--- src/rtl/dap_swd_transfer_ctrl_pkg.sv ---
// Shared constants for the SWD transfer controller: sequencer command code,
// ACK codes and the controller state encoding.
package dap_swd_transfer_ctrl_pkg;

   localparam logic [3:0] SEQ_CMD_SWD_TRANSFER = 4'h3;

   localparam logic [2:0] DAP_ACK_OK    = 3'b001;
   localparam logic [2:0] DAP_ACK_WAIT  = 3'b010;
   localparam logic [2:0] DAP_ACK_FAULT = 3'b100;
   localparam logic [2:0] DAP_ACK_PERR  = 3'b111;
   localparam logic [2:0] DAP_ACK_NONE  = 3'b000;

   typedef enum logic [2:0] {
      ST_IDLE    = 3'd0,
      ST_ISSUE   = 3'd1,
      ST_RELEASE = 3'd2,
      ST_EVAL    = 3'd3,
      ST_RESP    = 3'd4
   } xfer_state_t;

   function automatic logic [15:0] mk_swd_cmd(input logic [3:0] ctrl);
      return {SEQ_CMD_SWD_TRANSFER, 8'h00, ctrl};
   endfunction

endpackage

--- src/rtl/dap_swd_transfer_ctrl.sv ---
// Issues single SWD transfers to the serial sequencer, retries WAIT ACKs up to
// a programmed limit and returns one response per request.
module dap_swd_transfer_ctrl
   import dap_swd_transfer_ctrl_pkg::*;
#(
   parameter int TIMEOUT_CYCLES = 65535,
   parameter int RETRY_W        = 16
) (
   input  logic               clk,
   input  logic               resetn,
   input  logic [RETRY_W-1:0] cfg_wait_retry,
   input  logic               abort,
   input  logic               req_valid,
   output logic               req_ready,
   input  logic [3:0]         req_ctrl,
   input  logic [31:0]        req_wdata,
   output logic               rsp_valid,
   input  logic               rsp_ready,
   output logic [2:0]         rsp_ack,
   output logic [31:0]        rsp_rdata,
   output logic [RETRY_W-1:0] rsp_retries,
   output logic               seq_tx_valid,
   output logic [15:0]        seq_tx_cmd,
   output logic [63:0]        seq_tx_data,
   input  logic               seq_tx_full,
   input  logic               seq_rx_valid,
   input  logic [15:0]        seq_rx_flag,
   input  logic [63:0]        seq_rx_data
);

   localparam logic [31:0] WDOG_LAST = (TIMEOUT_CYCLES > 0) ? 32'(TIMEOUT_CYCLES - 1) : 32'd0;
   localparam bit          WDOG_EN   = (TIMEOUT_CYCLES > 0);

   xfer_state_t        state;
   logic               rx_prev;
   logic               rx_rise;
   logic [3:0]         ctrl_q;
   logic [RETRY_W-1:0] limit_q;
   logic [RETRY_W-1:0] retry_cnt;
   logic               abort_seen;
   logic [2:0]         ack_q;
   logic [31:0]        rdata_q;
   logic [31:0]        wdog;
   logic [2:0]         low_cnt;

   logic unused_ok;
   assign unused_ok = ^{seq_tx_full, seq_rx_flag[15:3], seq_rx_data[63:32]};

   assign rx_rise   = seq_rx_valid && !rx_prev;
   assign req_ready = (state == ST_IDLE) && !seq_rx_valid && resetn;

   always_ff @(posedge clk) begin
      if (!resetn) begin
         state        <= ST_IDLE;
         rx_prev      <= 1'b0;
         ctrl_q       <= '0;
         limit_q      <= '0;
         retry_cnt    <= '0;
         abort_seen   <= 1'b0;
         ack_q        <= DAP_ACK_NONE;
         rdata_q      <= '0;
         wdog         <= '0;
         low_cnt      <= '0;
         rsp_valid    <= 1'b0;
         rsp_ack      <= '0;
         rsp_rdata    <= '0;
         rsp_retries  <= '0;
         seq_tx_valid <= 1'b0;
         seq_tx_cmd   <= '0;
         seq_tx_data  <= '0;
      end else begin
         rx_prev <= seq_rx_valid;
         if (abort && state != ST_IDLE)
            abort_seen <= 1'b1;

         case (state)
            ST_IDLE: begin
               if (req_valid && req_ready) begin
                  ctrl_q       <= req_ctrl;
                  limit_q      <= cfg_wait_retry;
                  retry_cnt    <= '0;
                  abort_seen   <= 1'b0;
                  wdog         <= '0;
                  seq_tx_valid <= 1'b1;
                  seq_tx_cmd   <= mk_swd_cmd(req_ctrl);
                  seq_tx_data  <= {32'd0, req_wdata};
                  state        <= ST_ISSUE;
               end
            end

            ST_ISSUE: begin
               wdog <= wdog + 32'd1;
               // A real result wins over a watchdog expiry landing on the same cycle
               if (rx_rise) begin
                  ack_q        <= seq_rx_flag[2:0];
                  rdata_q      <= seq_rx_data[31:0];
                  seq_tx_valid <= 1'b0;
                  low_cnt      <= '0;
                  state        <= ST_RELEASE;
               end else if (WDOG_EN && wdog == WDOG_LAST) begin
                  ack_q        <= DAP_ACK_NONE;
                  rdata_q      <= '0;
                  seq_tx_valid <= 1'b0;
                  low_cnt      <= '0;
                  state        <= ST_RELEASE;
               end
            end

            ST_RELEASE: begin
               // Keep tx low long enough for the sequencer's synchroniser to see the fall
               if (low_cnt != 3'd7)
                  low_cnt <= low_cnt + 3'd1;
               if (!seq_rx_valid && low_cnt >= 3'd3)
                  state <= ST_EVAL;
            end

            ST_EVAL: begin
               if (ack_q == DAP_ACK_WAIT && !abort_seen && retry_cnt < limit_q) begin
                  if (retry_cnt != '1)
                     retry_cnt <= retry_cnt + 1'b1;
                  wdog         <= '0;
                  seq_tx_valid <= 1'b1;
                  state        <= ST_ISSUE;
               end else begin
                  rsp_valid   <= 1'b1;
                  rsp_ack     <= ack_q;
                  rsp_rdata   <= (ack_q == DAP_ACK_OK && ctrl_q[1]) ? rdata_q : 32'd0;
                  rsp_retries <= retry_cnt;
                  state       <= ST_RESP;
               end
            end

            ST_RESP: begin
               if (rsp_ready) begin
                  rsp_valid <= 1'b0;
                  state     <= ST_IDLE;
               end
            end

            default: state <= ST_IDLE;
         endcase
      end
   end

endmodule
--- config.mk ---
export PLATFORM = asap7
export DESIGN_NAME = dap_swd_transfer_ctrl
export DESIGN_NICKNAME = d
export VERILOG_FILES = /design/src/rtl/dap_swd_transfer_ctrl_pkg.sv /design/src/rtl/dap_swd_transfer_ctrl.sv
export SDC_FILE = /design/constraint.sdc
export NUM_CORES = 1
export LEC_CHECK = 0
export BUFFER_PORTS_ARGS = -buffer_cell BUFx2_ASAP7_75t_R
export CAP_MARGIN = 10
export CORE_ASPECT_RATIO = 1.1
export CORE_MARGIN = 0.75
export CORE_UTILIZATION = 40
export CORNER = BC
export DETAILED_ROUTE_END_ITERATION = 8
export PLACE_DENSITY = 0.7
export SYNTH_ARGS = -nofsm -noshare
export SYNTH_HDL_FRONTEND = slang
export SYNTH_SLANG_ARGS = --single-unit
--- constraint.sdc ---
# times in ps, capacitances in fF
create_clock -name clk -period 890 [get_ports clk]
set_clock_uncertainty 20 [all_clocks]
set_input_delay 133.5 -clock clk [delete_from_list [all_inputs] [get_ports clk]]
set_output_delay 133.5 -clock clk [all_outputs]
set_load 1 [all_outputs]
--- asap7_excerpts/config.mk ---
# Some lines of asap7/config.mk
# A value set with ?= is a default, which the design's own settings replace.
export DONT_USE_CELLS          = *x1p*_ASAP7* *xp*_ASAP7*
export DONT_USE_CELLS          += SDF* ICG*
export PLACE_DENSITY ?= 0.60
export MIN_ROUTING_LAYER       ?= M2
export MIN_CLK_ROUTING_LAYER   ?= M4
export MAX_ROUTING_LAYER       ?= M7
--- asap7_excerpts/tech.lef ---
# Some lines of asap7/lef/asap7_tech_1x_201209.lef
LAYER M1
  TYPE ROUTING ;
  DIRECTION VERTICAL ;
  PITCH 0.036 ;
  WIDTH 0.018 ;
END M1
LAYER M2
  TYPE ROUTING ;
  DIRECTION HORIZONTAL ;
  WIDTH 0.018 ;
  PITCH 0.045 0.036 ;
END M2
LAYER M3
  TYPE ROUTING ;
  DIRECTION VERTICAL ;
  PITCH 0.036 ;
  WIDTH 0.018 ;
END M3
LAYER M4
  TYPE ROUTING ;
  DIRECTION HORIZONTAL ;
  PITCH 0.048 ;
  WIDTH 0.024 ;
END M4
LAYER M5
  TYPE ROUTING ;
  DIRECTION VERTICAL ;
  PITCH 0.048 ;
  WIDTH 0.024 ;
END M5
LAYER M6
  TYPE ROUTING ;
  DIRECTION HORIZONTAL ;
  PITCH 0.064 ;
  WIDTH 0.032 ;
END M6
LAYER M7
  TYPE ROUTING ;
  DIRECTION VERTICAL ;
  PITCH 0.064 ;
  WIDTH 0.032 ;
  TYPE ROUTING ;
  DIRECTION VERTICAL ;
END M7
# Some lines of asap7/lef/asap7sc7p5t_28_R_1x_220121a.lef
SITE asap7sc7p5t
  CLASS CORE ;
  SIZE 0.054 BY 0.270 ;
END asap7sc7p5t
--- asap7_excerpts/setRC.tcl ---
# Some lines of asap7/setRC.tcl
# kohm/um and fF/um, for estimates until the routed wires are extracted.
set_layer_rc -layer M2 -resistance 4.62311E-02 -capacitance 1.84542E-01
set_layer_rc -layer M3 -resistance 3.63251E-02 -capacitance 1.53955E-01
set_layer_rc -layer M4 -resistance 2.03083E-02 -capacitance 1.89434E-01
set_layer_rc -layer M5 -resistance 1.93005E-02 -capacitance 1.71593E-01
set_layer_rc -layer M6 -resistance 1.18619E-02 -capacitance 1.76146E-01
set_layer_rc -layer M7 -resistance 1.25311E-02 -capacitance 1.47030E-01
set_wire_rc -signal -resistance 3.23151E-02 -capacitance 1.73323E-01
set_wire_rc -clock -resistance 5.13971E-02 -capacitance 1.44549E-01
--- asap7_excerpts/cells.lib ---
/* Parts of the Liberty data used for synthesis and timing (excerpt, values as in the source).
   Cells: for some kinds of gate, the type with the most total area after synthesis of the first
   run. It also covers part of the worst setup path after layout of the first run. Some of that
   path's arcs have their delay table, with only the index points near the path's slews and loads.
   Further tables are examples, with their first few index points only. Units and nominal
   conditions, the same in each file, are given once. Everything else is left out. */
/* asap7/lib/NLDM/asap7sc7p5t_INVBUF_RVT_FF_nldm_220122.lib.gz */
library (asap7sc7p5t_INVBUF_RVT_FF_nldm_211120) {
  delay_model : table_lookup;
  capacitive_load_unit (1,ff);
  leakage_power_unit : "1pW";
  time_unit : "1ps";
  voltage_unit : "1V";
  nom_temperature : 0;
  nom_voltage : 0.77;
  operating_conditions (PVT_0P77V_0C) {
    process : 1;
    temperature : 0;
    voltage : 0.77;
  }
  lu_table_template (delay_template_7x7_x1) {
    variable_1 : input_net_transition;
    variable_2 : total_output_net_capacitance;
  }
  cell (BUFx2_ASAP7_75t_R) {
    area : 0.0729;
    leakage_power () {
      value : 86.9786;
    }
    pin (Y) {
      direction : output;
      function : "A";
      timing () {
        related_pin : "A";
        timing_sense : positive_unate;
        timing_type : combinational;
        cell_rise (delay_template_7x7_x1) {
          index_1 ("5, 10, 20, 40, 80, 160, 320");
          index_2 ("1.44, 2.88, 5.76, 11.52, 23.04");
          values ( \
            "12.833, 15.1458, 19.2469, 27.0069, 42.2618", \
            "14.375, 16.6819, 20.7855, 28.5441, 43.7948", \
            "17.1077, 19.4002, 23.4934, 31.2509, 46.5124", \
            "20.8177, 23.184, 27.2907, 35.1222, 50.3904", \
            "25.6039, 28.1015, 32.3042, 40.0777, 55.4388", \
            "31.6728, 34.398, 38.8072, 46.5747, 61.8341", \
            "38.4882, 41.6179, 46.4592, 54.3858, 69.8277" \
          );
        }
      }
    }
    pin (A) {
      direction : input;
      capacitance : 0.577042;
    }
  }
  cell (BUFx3_ASAP7_75t_R) {
    area : 0.08748;
    pin (Y) {
      direction : output;
      function : "A";
      timing () {
        related_pin : "A";
        timing_sense : positive_unate;
        timing_type : combinational;
        cell_rise (delay_template_7x7_x1) {
          index_1 ("10, 20, 40");
          index_2 ("23.04, 46.08");
          values ( \
            "33.2555, 53.6453", \
            "35.9459, 56.3511", \
            "39.6587, 60.0748" \
          );
        }
      }
    }
    pin (A) {
      direction : input;
      capacitance : 0.693513;
    }
  }
  cell (INVx1_ASAP7_75t_R) {
    area : 0.04374;
    leakage_power () {
      value : 32.6162;
    }
    pin (Y) {
      direction : output;
      function : "!A";
    }
    pin (A) {
      direction : input;
      capacitance : 0.683716;
    }
  }
}
/* asap7/lib/NLDM/asap7sc7p5t_OA_RVT_FF_nldm_211120.lib.gz */
library (asap7sc7p5t_OA_RVT_FF_nldm_211120) {
  cell (OA211x2_ASAP7_75t_R) {
    area : 0.11664;
    leakage_power () {
      value : 109.87;
    }
    pin (Y) {
      direction : output;
      function : "(A1 * B * C) + (A2 * B * C)";
    }
    pin (A1) {
      direction : input;
      capacitance : 0.541166;
    }
    pin (A2) {
      direction : input;
      capacitance : 0.570419;
    }
    pin (B) {
      direction : input;
      capacitance : 0.437017;
    }
    pin (C) {
      direction : input;
      capacitance : 0.447261;
    }
  }
}
/* asap7/lib/NLDM/asap7sc7p5t_SIMPLE_RVT_FF_nldm_211120.lib.gz */
library (asap7sc7p5t_SIMPLE_RVT_FF_nldm_250407) {
  lu_table_template (delay_template_7x7) {
    variable_1 : input_net_transition;
    variable_2 : total_output_net_capacitance;
  }
  cell (AND3x1_ASAP7_75t_R) {
    area : 0.08748;
    pin (Y) {
      direction : output;
      function : "(A * B * C)";
      timing () {
        related_pin : "B";
        timing_sense : positive_unate;
        timing_type : combinational;
        cell_rise (delay_template_7x7) {
          index_1 ("20, 40, 80");
          index_2 ("0.72, 1.44");
          values ( \
            "19.5793, 22.1907", \
            "22.2795, 24.9614", \
            "26.2325, 28.9676" \
          );
        }
      }
    }
    pin (A) {
      direction : input;
      capacitance : 0.653322;
    }
    pin (B) {
      direction : input;
      capacitance : 0.612447;
    }
    pin (C) {
      direction : input;
      capacitance : 0.645417;
    }
  }
}
/* asap7/lib/NLDM/asap7sc7p5t_SEQ_RVT_FF_nldm_220123.lib */
library (asap7sc7p5t_SEQ_RVT_FF_nldm_220123) {
  power_lut_template (passive_power_template_7x1) {
    variable_1 : input_transition_time;
  }
  cell (DFFHQNx1_ASAP7_75t_R) {
    area : 0.2916;
    leakage_power () {
      value : 150.698;
    }
    pin (QN) {
      direction : output;
      function : "IQN";
    }
    pin (CLK) {
      direction : input;
      capacitance : 0.52201;
      internal_power () {
        when : "(!D * !QN)";
        fall_power (passive_power_template_7x1) {
          index_1 ("5, 10");
          values ( \
            "0.729938, 0.724046" \
          );
        }
      }
    }
    pin (D) {
      direction : input;
      capacitance : 0.62135;
    }
    ff (IQN,IQNN) {
      clocked_on : "CLK";
      next_state : "!D";
    }
  }
}
* Word level (Yosys, flattened, before mapping)
Index checks and enable logic that the tools add are counted.
** Storage, ports and cells
- Bits in registers :: 199
- Bits in latches :: 0
- Memory bits (writable) :: 0
- Memory bits (read-only) :: 0
- Input port bits :: 139
- Output and inout port bits :: 134
- Memories :: 0
** Operators by class
- Add/sub/neg operators :: 3
- Multipliers :: 0
- Div/mod/pow operators :: 0
- Order comparisons :: 2
- Eq/ne operators :: 17
- Shifts and indexed selects :: 0
- Muxes and demuxes :: 33
- Bitwise logic cells :: 1
- Reductions and logical operators :: 28
** Operators by type and width (number)
- 32-bit two-way mux :: 5
- 32-bit case mux with 3 select lines :: 1
- 16-bit two-way mux :: 3
- 32-bit by 1-bit adder with 32-bit output (second input constant) :: 1
- 32-bit by 16-bit == test with 1-bit output (second input constant) :: 1
- 16-bit case mux with 2 select lines :: 1
- 3-bit two-way mux :: 10
- 16-bit by 1-bit adder with 16-bit output (second input constant) :: 1
- 16-bit less-than comparator :: 1
- 16-bit != test (second input constant) :: 1
- 3-bit case mux with 5 select lines :: 1
- 2-bit != test (second input constant) :: 6
- 4-bit AND reduction :: 3
- 3-bit by 2-bit == test with 1-bit output (second input constant) :: 3
- 1-bit logical AND :: 9
- 1-bit two-way mux :: 9
- 3-bit AND reduction :: 3
- 2-bit nonzero test :: 4
- 3-bit by 1-bit == test with 1-bit output (second input constant) :: 2
- 3-bit != test (second input constant) :: 2
- 3-bit case mux with 2 select lines :: 1
- 2-bit AND reduction :: 3
- 3-bit nonzero test :: 2
- 3-bit by 1-bit adder with 3-bit output (second input constant) :: 1
- other kinds (8) :: 10

* Longest topological paths before layout
Gate-level depths: netlist of the first run.
- Depth after elaboration :: 6
- Mapped depth :: 10
- Gate-level depth less buffers :: 7

* Worst setup path after synthesis of the first run
OpenSTA, ideal clock, no wires.
- Path kind :: in2out
- From :: in seq_rx_valid
- To :: out req_ready
- Data arrival time :: 199.0 ps
- Data required time :: 736.5 ps
- Path slack :: 537.5 ps
- Stages on the path :: 4
- Buffers on the path :: 2
- Cell sequence :: INVx1 AND3x1 BUFx2 BUFx2
** On the way
- Longest elaborated chain between the ends :: 3
** Ends and longest elaborated chain
- from (decl) :: RTL line dap_swd_transfer_ctrl.sv:26 : input logic seq_rx_valid,
- 1-bit logical NOT :: RTL line dap_swd_transfer_ctrl.sv:50 : assign req_ready = (state == ST_IDLE) && !seq_rx_valid && resetn;
- 1-bit logical AND (2 in a row) :: RTL line dap_swd_transfer_ctrl.sv:50
- to (decl) :: RTL line dap_swd_transfer_ctrl.sv:14 : output logic req_ready,
No other way between the ends.

* Worst setup path after layout of the first run
- From :: in resetn
- To :: out req_ready
** On the way
- Longest elaborated chain between the ends :: 1
** Ends and longest elaborated chain
- from (decl) :: RTL line dap_swd_transfer_ctrl.sv:10 : input logic resetn,
- 1-bit logical AND :: RTL line dap_swd_transfer_ctrl.sv:50
No other way between the ends.

* Use of the excerpt's cells after synthesis of the first run
** Instances and area
- DFFHQNx1 :: number 197, total area 57.445 um^2
- OA211x2 :: number 94, total area 10.964 um^2
- BUFx2 :: number 118, total area 8.602 um^2
- INVx1 :: number 175, total area 7.654 um^2
- AND3x1 :: number 19, total area 1.662 um^2
- other types (29) :: number 487, total area 50.549 um^2
- all cells :: number 1090, total area 136.877 um^2

* Cell delays on the worst setup path of the routed design of the first run
Extracted parasitics: loads include the wires, and delays are computed at the effective capacitance, not at the whole load.
** Start of the path
- Path kind :: in2out
- Input arrival :: 133.5 ps
** Arc by arc
- BUFx2 :: pins A to Y, transitions rise to rise, input wire delay 0.0 ps, input slew 0.1 ps, load capacitance 18.91 fF, arc delay 34.2 ps
- AND3x1 :: pins B to Y, transitions rise to rise, input wire delay 2.6 ps, input slew 62.9 ps, load capacitance 0.83 fF, arc delay 24.9 ps
- BUFx3 :: pins A to Y, transitions rise to rise, input wire delay 0.1 ps, input slew 10.6 ps, load capacitance 39.15 fF, arc delay 39.8 ps
- BUFx2 :: pins A to Y, transitions rise to rise, input wire delay 10.5 ps, input slew 94.9 ps, load capacitance 1.15 fF, arc delay 26.2 ps
** End of the path
- Data arrival time :: 271.9 ps
- Data required time :: 736.5 ps
- Path slack :: 464.6 ps

==> impl_results.md, run 1 <==
- Tcrit/Tclk final: 47.8%
- Netlist cell types: 34
- HP Start: seq_tx_cmd[12]$_SDFFE_PN0P_
- Mapped Area: 137 um2
- Largest fanout on the critical path: 46
- CTS Buffer Depth: 2
- Adder-cell share of the synthesized area: 0.0959%
- Leakage: 0.0967 uW
- Net switching power: 285 uW
- Simple-Gate Fraction of Synth Area: 17.6%
- Vias per cell: 7.07
- Worst EP arrival: 272 ps
- TritonCTS clock tree: built
- Leading area contributor after synthesis: DFFHQNx1
- Int Power: 640 uW
- Share of cells above drive strength 1: 33.0%
- Worst reg2reg setup slack: 530 ps
- Clock group share of total power: 32.4%
- Sw frac: 30.8%
- Final Setup Violations: 0
- Initial drt markers: 220
- Max Clock Freq: 2350 MHz
- Slew margin rel.: 30.3%
- Average size of a mapped cell: 0.126 um2
- P per Cell Area: 5970 nW/um2
- Slew @ Worst Pin: 223 ps
- Fin. Hold Viols: 0
- Seq pwr share: 42.9%
- Top FF cell, synth: DFFHQNx1
- I/O Pins: 273
- Htree depth: 4
- Post-synthesis xor/xnor area fraction: 0.703%
- Setup TNS: 0 ps
- Hold path depth: 1
- Total die area: 400 um2
- FF-to-FF Start: state[0]$_SDFFE_PN0P_
- HPWL after DPL: 1820 um
- Top-count cell post-synth: DFFHQNx1
- Post-Route WL: 2750 um
- Post-synthesis compound-gate area fraction: 27.5%
- Commonest cells in the netlist: DFFHQNx1, INVx1, BUFx2
- Initial Util: 40.6%
- Run status: complete, no violations
- HP Class: reg2reg
- Ys async rst share: 0%
- Hold Path Sink: seq_tx_cmd[12]$_SDFFE_PN0P_
- Clk Latency, worst-skew pair: 65 ps
- Max cap viols: 0
- Final Wtd Congestion: 0.549
- Final Critical Period: 425 ps
- Root buf cell: BUFx4
- Die X: 19.1 um
- Pre-CTS WS: 433 ps
- Synthesized flop and latch total: 197
- Logic pwr share: 24.7%
- Worst Setup End Kind: output pin
- Cts hold-fix bufs: 0
- FILL cells: 1658
- Setup ws final: 465 ps
- CTS Buf Count: 17
- Crit start category: input pin
- First-pass GRT wire length: 4410 um
- # diodes: 0
- ANT nets after route: 0
- Synth top area share: 42.0%
- Nets: 1358
- Largest cells by area after synthesis: DFFHQNx1, OA211x2, BUFx2
- Clock-pin slew on the worst setup and hold paths: 16 ps
- Peak VDD IR: 0.00212 V
- Critical path type: in2out
- Drt pass-1 iters: 4
- RR Endpoint: rdata_q[20]$_SDFFE_PN0P_
- Clk sinks: 197
- Die height: 20.9 um
- Sequential fraction of the synthesis area: 42.0%
- # rows: 71
- Max Slew Vio Count: 0
- Worst Reg-to-Reg Cells: 5
- YS warnings: 1
- Cts repair resizes: 0
- Layout Area Growth over Synthesis: 13.2%
- All-layer global routing usage: 8.32%
- RSZ-0062 raised after global routing: false
- Vias in the first global route: 9069
- Wire per inst: 2.00 um
- Post-CTS Setup Repair Bufs: 0
- Core Area: 337 um2
- Post-Syn Instances: 1090
- Via count: 9712
- DRC viols: 0
- Pin count of the biggest net entering global routing: 131
- Grt ovf: 0
- Port bufs: 184
- Largest family of logic cells by synthesized area: compound AO/OA/AOI/OAI gates
- Worst EP required: 737 ps
==> registers in the layout (all words and copies together) (netlist names), 4 cells and up <==
signal	flops
rdata_q	32
rsp_rdata	32
seq_tx_data	32
wdog	32
limit_q	16
retry_cnt	16
rsp_retries	16
seq_tx_cmd	4
==> cell type report <==
| type | count | area (um2) | area share [%] |
|---|---|---|---|
| multi-input cells | 597 | 62.9 | 40.6 |
| flip-flops and latches | 197 | 57.4 | 37.1 |
| repair buffers | 189 | 13.9 | 8.98 |
| inverters | 175 | 7.67 | 4.95 |
| clock buffers | 21 | 4.43 | 2.86 |
| well taps | 142 | 4.14 | 2.67 |
| clock inverters | 11 | 2.62 | 1.69 |
| tie cells | 42 | 1.84 | 1.19 |
==> kinds of logic (layout without fill, tap and decap cells) <==
| logic type | after synthesis | after routing |
|---|---|---|
| compound gates | 323 | 323 |
| xor+xnor | 6 | 6 |
| fa+ha+maj | 1 | 1 |
| buf+inv | 295 | 396 |
| flops | 197 | 197 |
| other cells | 1 | 42 |
| simple gates | 267 | 267 |
==> metal layers <==
layer | GRT usage (%) | vias up | wire length [um]
M6 | 0 | 0 | 0
M1 | - | 3888 | -
M3 | 15.1 | 587 | 1200
M5 | 2.30 | 0 | 85
M2 | 19.5 | 5138 | 1120
M4 | 4.12 | 99 | 338
M7 | 0 | - | 0
==> power by group through the flow <==
| stage | clock, uW | sequential (uW) | combinational [uW] |
|---|---|---|---|
| 2_1_floorplan | 0 | 407 | 195 |
| 3_3_place_gp | 0 | 409 | 226 |
| 3_5_place_dp | 0 | 409 | 227 |
| 4_1_cts | 303 | 397 | 228 |
| 5_1_grt | 313 | 398 | 240 |
| 6_report | 300 | 397 | 228 |
==> critical path, stage by stage <==
cell    delay (ps)
BUFx2           34
AND3x1          25
BUFx3           40
BUFx2           26
==> placed cells by master (no fill, tap or decap), types with 3 or more instances in the layout <==
cell type	count
OA211x2	94
BUFx3	4
CKINVDCx6p67	3
AO221x1	6
OR3x1	53
AOI21x1	41
AOI211x1	3
OAI21x1	18
INVx1	174
AND3x1	19
BUFx2	185
AND4x1	13
AOI22x1	5
OR5x1	4
AOI221x1	7
DFFHQNx1	197
OR2x2	12
AO32x1	7
BUFx10	16
XNOR2x2	4
AO21x1	70
TIELOx1	42
NOR2x1	9
OA21x2	15
AND5x1	4
AO22x1	52
OR4x1	17
NAND2x1	84
AND2x2	49
==> stage by stage <==
step                      area, um2  instances  util [%]  hold slack (ps)  power [uW]
after floorplan                 139       1131         -             15.4         602
after detailed placement        148       1342      43.8             16.9         636
final                           155       1374      45.9             16.8         925
after global routing            155       1374      45.9             18.4         950
after global placement          148       1342      43.8             16.7         635
after CTS                       155       1374      45.9             17.2         928
==> worst max path at each step <==
stage	startpoint	endpoint	slack, ps	depth (start not counted)
final	resetn	req_ready	465	4
after CTS	resetn	req_ready	466	4
after global routing	resetn	req_ready	459	4
after global placement	resetn	wdog[28]$_SDFFE_PN0P_	433	8
after floorplan	seq_rx_valid	req_ready	537	4
after detailed placement	resetn	wdog[28]$_SDFFE_PN0P_	433	8
Power figures use the tool's default switching activity.
==> run 2, diff against run 1 <==
--- a/config.mk
+++ b/config.mk
@@ -5,6 +5,7 @@
 export SDC_FILE = /design/constraint.sdc
 export NUM_CORES = 1
 export LEC_CHECK = 0
+export ABC_AREA = 1
 export BUFFER_PORTS_ARGS = -buffer_cell BUFx2_ASAP7_75t_R
 export CAP_MARGIN = 10
 export CORE_ASPECT_RATIO = 1.1
@@ -12,7 +13,7 @@
 export CORE_UTILIZATION = 40
 export CORNER = BC
 export DETAILED_ROUTE_END_ITERATION = 8
-export PLACE_DENSITY = 0.7
+export PLACE_DENSITY = 0.69
 export SYNTH_ARGS = -nofsm -noshare
 export SYNTH_HDL_FRONTEND = slang
 export SYNTH_SLANG_ARGS = --single-unit
==> constraint.sdc (replaced) <==
# times in ps, capacitances in fF
create_clock -name clk -period 443 [get_ports clk]
set_clock_uncertainty 20 [all_clocks]
set_input_delay 66.45 -clock clk [delete_from_list [all_inputs] [get_ports clk]]
set_output_delay 66.45 -clock clk [all_outputs]
set_load 1 [all_outputs]
==> run 2 against run 1 <==
Critical path depth up 6. Via count up 8.5%. Cell area up 11%. Critical path type is now reg2reg. Largest cell class unchanged.
==> impl_results.md, run 2 <==
- Run status: complete, no violations
- P per Cell Area: 11400 nW/um2
- CTS Buffer Depth: 2
- HPWL after DPL: 2090 um
- # diodes: 0
- Int Power: 1310 uW
- Final Critical Period: 345 ps
- Setup TNS: 0 ps
- Final Setup Violations: 0
- Top-count cell post-synth: INVx1
- Total die area: 439 um2
- Layout Area Growth over Synthesis: 14.0%
- FILL cells: 1920
- Slew @ Worst Pin: 188 ps
- Sw frac: 33.6%
- Clk Latency, worst-skew pair: 66 ps
- Worst EP required: 477 ps
- Htree depth: 4
- Leading area contributor after synthesis: DFFHQNx1
- CP peak stage delay: 68 ps
- CP bufs+invs: 1
- HP Class: in2reg
- Seq pwr share: 41.9%
- Grt ovf: 0
- Crit start category: register
- Tcrit/Tclk final: 77.9%
- Share of cells above drive strength 1: 31.2%
- Pin count of the biggest net entering global routing: 118
- Ys async rst share: 0%
- Root buf cell: BUFx4
- Max Slew Vio Count: 0
- Synth top area share: 37.9%
- YS warnings: 1
- Critical path type: reg2reg
- DRC viols: 0
- First-pass GRT wire length: 4830 um
- Logic pwr share: 29.6%
- Max Clock Freq: 2900 MHz
- Die height: 21.9 um
- Worst EP arrival: 379 ps
- I/O Pins: 273
- Setup ws final: 97.9 ps
- Post-Route WL: 2980 um
- Critical-path cell list: XNOR2x1 > NAND2x1 > NOR2x1 > NAND2x1 > AOI21x1 > OAI21x1 > NAND3x1 > INVx1 > AOI21x1 > NOR2x1
- Cell family with most CP delay: simple AND/OR/NAND/NOR gates
- Fin util: 46.0%
- CTS Buf Count: 17
- Nets: 1596
- Fin. Hold Viols: 0
- All-layer global routing usage: 8.30%
- Initial drt markers: 157
- Worst Hold Slack: 6.16 ps
- Post-Syn Instances: 1268
- Core Area: 375 um2
- Clock group share of total power: 28.4%
- Drt pass-1 iters: 4
- Sequential fraction of the synthesis area: 37.9%
- Peak VDD IR: 0.00447 V
- Clk sinks: 197
- Commonest non-fill, non-tap cell in the layout: BUFx2
- Wire per inst: 1.84 um
- RSZ-0062 raised after global routing: false
- Initial Util: 40.4%
- Slew margin rel.: 41.4%
- Clock-pin slew on the worst setup and hold paths: 15 ps
- Worst path slowest cell: NAND3x1
- Commonest cells after routing, fill and taps aside: BUFx2, INVx1, DFFHQNx1, NAND2x1, OA21x2
- Die X: 20.0 um
- Mapped Area: 151 um2
- # rows: 75
- Top FF cell, synth: DFFHQNx1
- Non-filler cells in the finished layout: 1620
- Placed cell count: 1540
- TritonCTS clock tree: built
- Final Wtd Congestion: 0.552
- Post-CTS Setup Repair Bufs: 0
- ANT nets after route: 0
- Max cap viols: 0
- Port bufs: 184
- Largest cells by area after synthesis: DFFHQNx1, NAND2x1, OA21x2
- Average size of a mapped cell: 0.119 um2
- Worst Setup End Kind: register
- Synthesized flop and latch total: 197
- Net switching power: 662 uW
- Vias in the first global route: 10.3k
- Leakage: 0.107 uW
- Pre-CTS WS: 97.2 ps
- Vias per cell: 6.51
- Via count: 10.5k
- Largest fanout on the critical path: 16
- Netlist cell types: 32
- Commonest cells in the netlist: INVx1, DFFHQNx1, NAND2x1
run 2: cell types whose count changed after synthesis, moves of 50 or more:
cell     before  now
AOI21x1      41  103
AO22x1       52    0
OR3x1        53    3
OA211x2      94   13
OA21x2       15  124
NAND2x1      85  171
run 2: metrics by stage:
| step | instance area (um2) | total power (uW) |
|---|---|---|
| 6_report | 173 | 1970 |
| 5_1_grt | 173 | 2030 |
| 4_1_cts | 173 | 1980 |
| 3_5_place_dp | 163 | 1420 |
| 3_3_place_gp | 163 | 1420 |
| 2_1_floorplan | 153 | 1340 |
run 2: layout make-up:
class	instances	area, um2	share of cell area [%]
clock buffers	22	4.34	2.52
clock inverters	10	1.43	0.828
inverters	209	9.20	5.33
multi-input cells	745	75.8	43.9
flip-flops and latches	197	57.4	33.3
well taps	150	4.37	2.53
tie cells	42	1.84	1.06
repair buffers	245	18.2	10.5
run 2: worst reg2reg max path, stage by stage (launching register included):
cell and delay [ps]:
DFFHQNx1 48, XNOR2x1 27, NAND2x1 18, NOR2x1 18, NAND2x1 19, AOI21x1 14, OAI21x1 47, NAND3x1 69
INVx1 36, AOI21x1 12, NOR2x1 8
run 2: worst paths after layout:
kind / startpoint / endpoint / slack (ps) / depth (start not counted)
max: limit_q[15]$_SDFFE_PN0P_ / retry_cnt[14]$_SDFFE_PN0P_ / 98 / 10
min reg2reg: retry_cnt[15]$_SDFFE_PN0P_ / retry_cnt[15]$_SDFFE_PN0P_ / 22 / 1
min: req_wdata[6] / seq_tx_data[6]$_SDFFE_PN0P_ / 6 / 3
max reg2reg: limit_q[15]$_SDFFE_PN0P_ / retry_cnt[14]$_SDFFE_PN0P_ / 98 / 10
run 2: kinds of logic (layout without fill, tap and decap cells):
family / Yosys count / in the layout / synth area share (%)
other: 1 / 42 / 0.0289
DFF: 197 / 197 / 37.9
xor gates and xnor gates: 21 / 21 / 2.23
buffers and inverters: 325 / 486 / 12.0
AOI/OAI and AO/OA: 394 / 394 / 27.4
and+or+nand+nor: 330 / 330 / 20.5
run 2: layer usage:
layer | part of all wire, % | routed length, um | global-route usage, % | vias up
M7 | 0 | 0 | 0 | -
M3 | 47 | 1410 | 16.7 | 475
M4 | 8.8 | 262 | 2.34 | 107
M6 | 0 | 0 | 0 | 0
M2 | 41 | 1210 | 19.0 | 5614
M5 | 3.4 | 100 | 2.44 | 0
M1 | - | - | - | 4345
run 2: timing repair:
item                       in CTS  in global routing
gates resized for setup         0                  0
hold buffers                   47                  1
hold endpoints to repair       47                  1
setup endpoints to repair       0                  0
run 2: power groups by stage:
| stage | Combinational [uW] | Clock, uW | Sequential, uW |
|---|---|---|---|
| 6_report | 583 | 559 | 825 |
| 5_1_grt | 611 | 587 | 828 |
| 4_1_cts | 584 | 568 | 826 |
| 3_5_place_dp | 573 | 0 | 849 |
| 3_3_place_gp | 572 | 0 | 848 |
| 2_1_floorplan | 501 | 0 | 841 |
==> run 3, diff against run 2 <==
--- a/config.mk
+++ b/config.mk
@@ -13,7 +13,7 @@
 export CORE_UTILIZATION = 40
 export CORNER = BC
 export DETAILED_ROUTE_END_ITERATION = 8
-export PLACE_DENSITY = 0.69
+export PLACE_DENSITY = 0.72
 export SYNTH_ARGS = -nofsm -noshare
 export SYNTH_HDL_FRONTEND = slang
 export SYNTH_SLANG_ARGS = --single-unit
==> constraint.sdc (replaced) <==
# times in ps, capacitances in fF
create_clock -name clk -period 300 [get_ports clk]
set_clock_uncertainty 20 [all_clocks]
set_input_delay 45 -clock clk [delete_from_list [all_inputs] [get_ports clk]]
set_output_delay 45 -clock clk [all_outputs]
set_load 1 [all_outputs]
==> run 3 against run 2 <==
Sequential cell count unchanged. Critical path type unchanged. Non-clock buffer count grew 190. Largest power group unchanged. Register-to-register slack got worse by 78 ps.
==> impl_results.md, run 3 (synthesis gave the netlist of run 2 again) <==
- I/O Pins: 273
- Critical path type: reg2reg
- Die height: 21.9 um
- HPWL after DPL: 2170 um
- Pin count of the biggest net entering global routing: 97
- Final Wtd Congestion: 0.553
- CTS Buf Count: 17
- TritonCTS clock tree: built
- CTS Buffer Depth: 2
- Nets: 1786
- Slew @ Worst Pin: 123 ps
- Root buf cell: BUFx4
- Layout Area Growth over Synthesis: 24.5%
- Port bufs: 184
- Setup TNS: 0 ps
- RSZ-0062 raised after global routing: false
- Fin. Hold Viols: 0
- Wire per inst: 1.79 um
- Total die area: 439 um2
- Cts repair resizes: 0
- Max cap viols: 0
- Final Critical Period: 280 ps
- Placed cell count: 1558
- Worst EP required: 336 ps
- Largest fanout on the critical path: 15
- ANT nets after route: 0
- Max Slew Vio Count: 0
- # rows: 75
- P per Cell Area: 16700 nW/um2
- Htree depth: 4
- Core Area: 375 um2
- Worst Setup End Kind: register
- Run status: complete, no violations
- Tcrit/Tclk final: 93.3%
- FILL cells: 1791
- Slew margin rel.: 61.4%
- Vias in the first global route: 11.3k
- Area of the multi-input gates: 75.8 um2
- Total Power: 3160 uW
- Initial Util: 40.4%
- Commonest non-fill, non-tap cell in the layout: BUFx2
- Clock-pin slew on the worst setup and hold paths: 14 ps
- Die X: 20.0 um
- All-layer global routing usage: 9.11%
- # diodes: 0
- Via count: 11.7k
- Final Setup Violations: 0
- DRC viols: 0
- Initial drt markers: 162
- Crit start category: register
- First-pass GRT wire length: 5320 um
- Max Clock Freq: 3570 MHz
- Design Area, Final: 188 um2
- Clk Latency, worst-skew pair: 66 ps
- Grt ovf: 0
- Vias per cell: 6.44
- Commonest cells after routing, fill and taps aside: BUFx2, INVx1, DFFHQNx1, NAND2x1, OA21x2
- Leakage: 0.121 uW
- Drt pass-1 iters: 4
- Peak VDD IR: 0.00815 V
- Share of cells above drive strength 1: 39.1%
- Post-Route WL: 3240 um
- Clk sinks: 197
- Setup ws final: 20.2 ps
- Reg area: 57.4 um2
- DP Area: 166 um2
- Non-filler cells in the finished layout: 1810
- Pre-CTS WS: 20.1 ps
- Worst EP arrival: 315 ps
- HP Class: in2reg
-- run 3: what timing repair did --
item	4_1_cts	5_1_grt
setup buffers	0	0
endpoints found under the hold margin	92	2
hold buffers	218	2
-- run 3: area by class of cell --
class | instances | share of cell area [%]
Inverter | 209 | 4.88
Timing Repair Buffer | 435 | 17.5
Clock inverter | 7 | 0.387
Clock buffer | 25 | 3.20
Tap cell | 150 | 2.32
Multi-Input combinational cell | 745 | 40.3
Sequential cell | 197 | 30.5
Tie cell | 42 | 0.975
-- run 3: power breakdown --
part	switching [uW]	leakage [uW]	internal, uW
registers	61.8	0.0324	1160
logic	543	0.0822	401
clock network	401	0.00648	592
-- run 3: worst paths after layout --
path | startpoint | end | slack [ps] | cells past startpoint
min reg2reg | ack_q[2]$_SDFFE_PN0P_ | rsp_ack[2]$_SDFFE_PN0P_ | 21 | 1
min | seq_rx_data[7] | rdata_q[7]$_SDFFE_PN0P_ | 3 | 5
max reg2reg | retry_cnt[9]$_SDFFE_PN0P_ | rsp_retries[12]$_SDFFE_PN0P_ | 20 | 11
max | retry_cnt[9]$_SDFFE_PN0P_ | rsp_retries[12]$_SDFFE_PN0P_ | 20 | 11
-- run 3: critical path, stage by stage (launching register included) --
cell and delay (ps):
DFFHQNx1 46, INVx1 26, NOR2x1 14, AOI21x1 15, AND2x2 18, OAI21x1 8, NAND2x1 13, OAI21x1 15
BUFx6f 20, INVx1 24, BUFx6f 22, OA21x2 20
-- run 3: metrics by stage --
| step | utilization, % | hold slack [ps] |
|---|---|---|
| 2_1_floorplan | - | 19.3 |
| 3_3_place_gp | 44.2 | 20.3 |
| 3_5_place_dp | 44.2 | 20.6 |
| 4_1_cts | 50.2 | 0.0587 |
| 5_1_grt | 50.2 | 0.00404 |
| 6_report | 50.2 | 3.40 |
-- run 3: metal layers --
metal	up-vias	GRT usage, %	routed length, um
M1	4725	-	-
M2	6155	20.6	1220
M4	128	2.06	326
M6	0	0	0
M7	-	0	0
M5	0	2.76	106
M3	652	18.9	1600
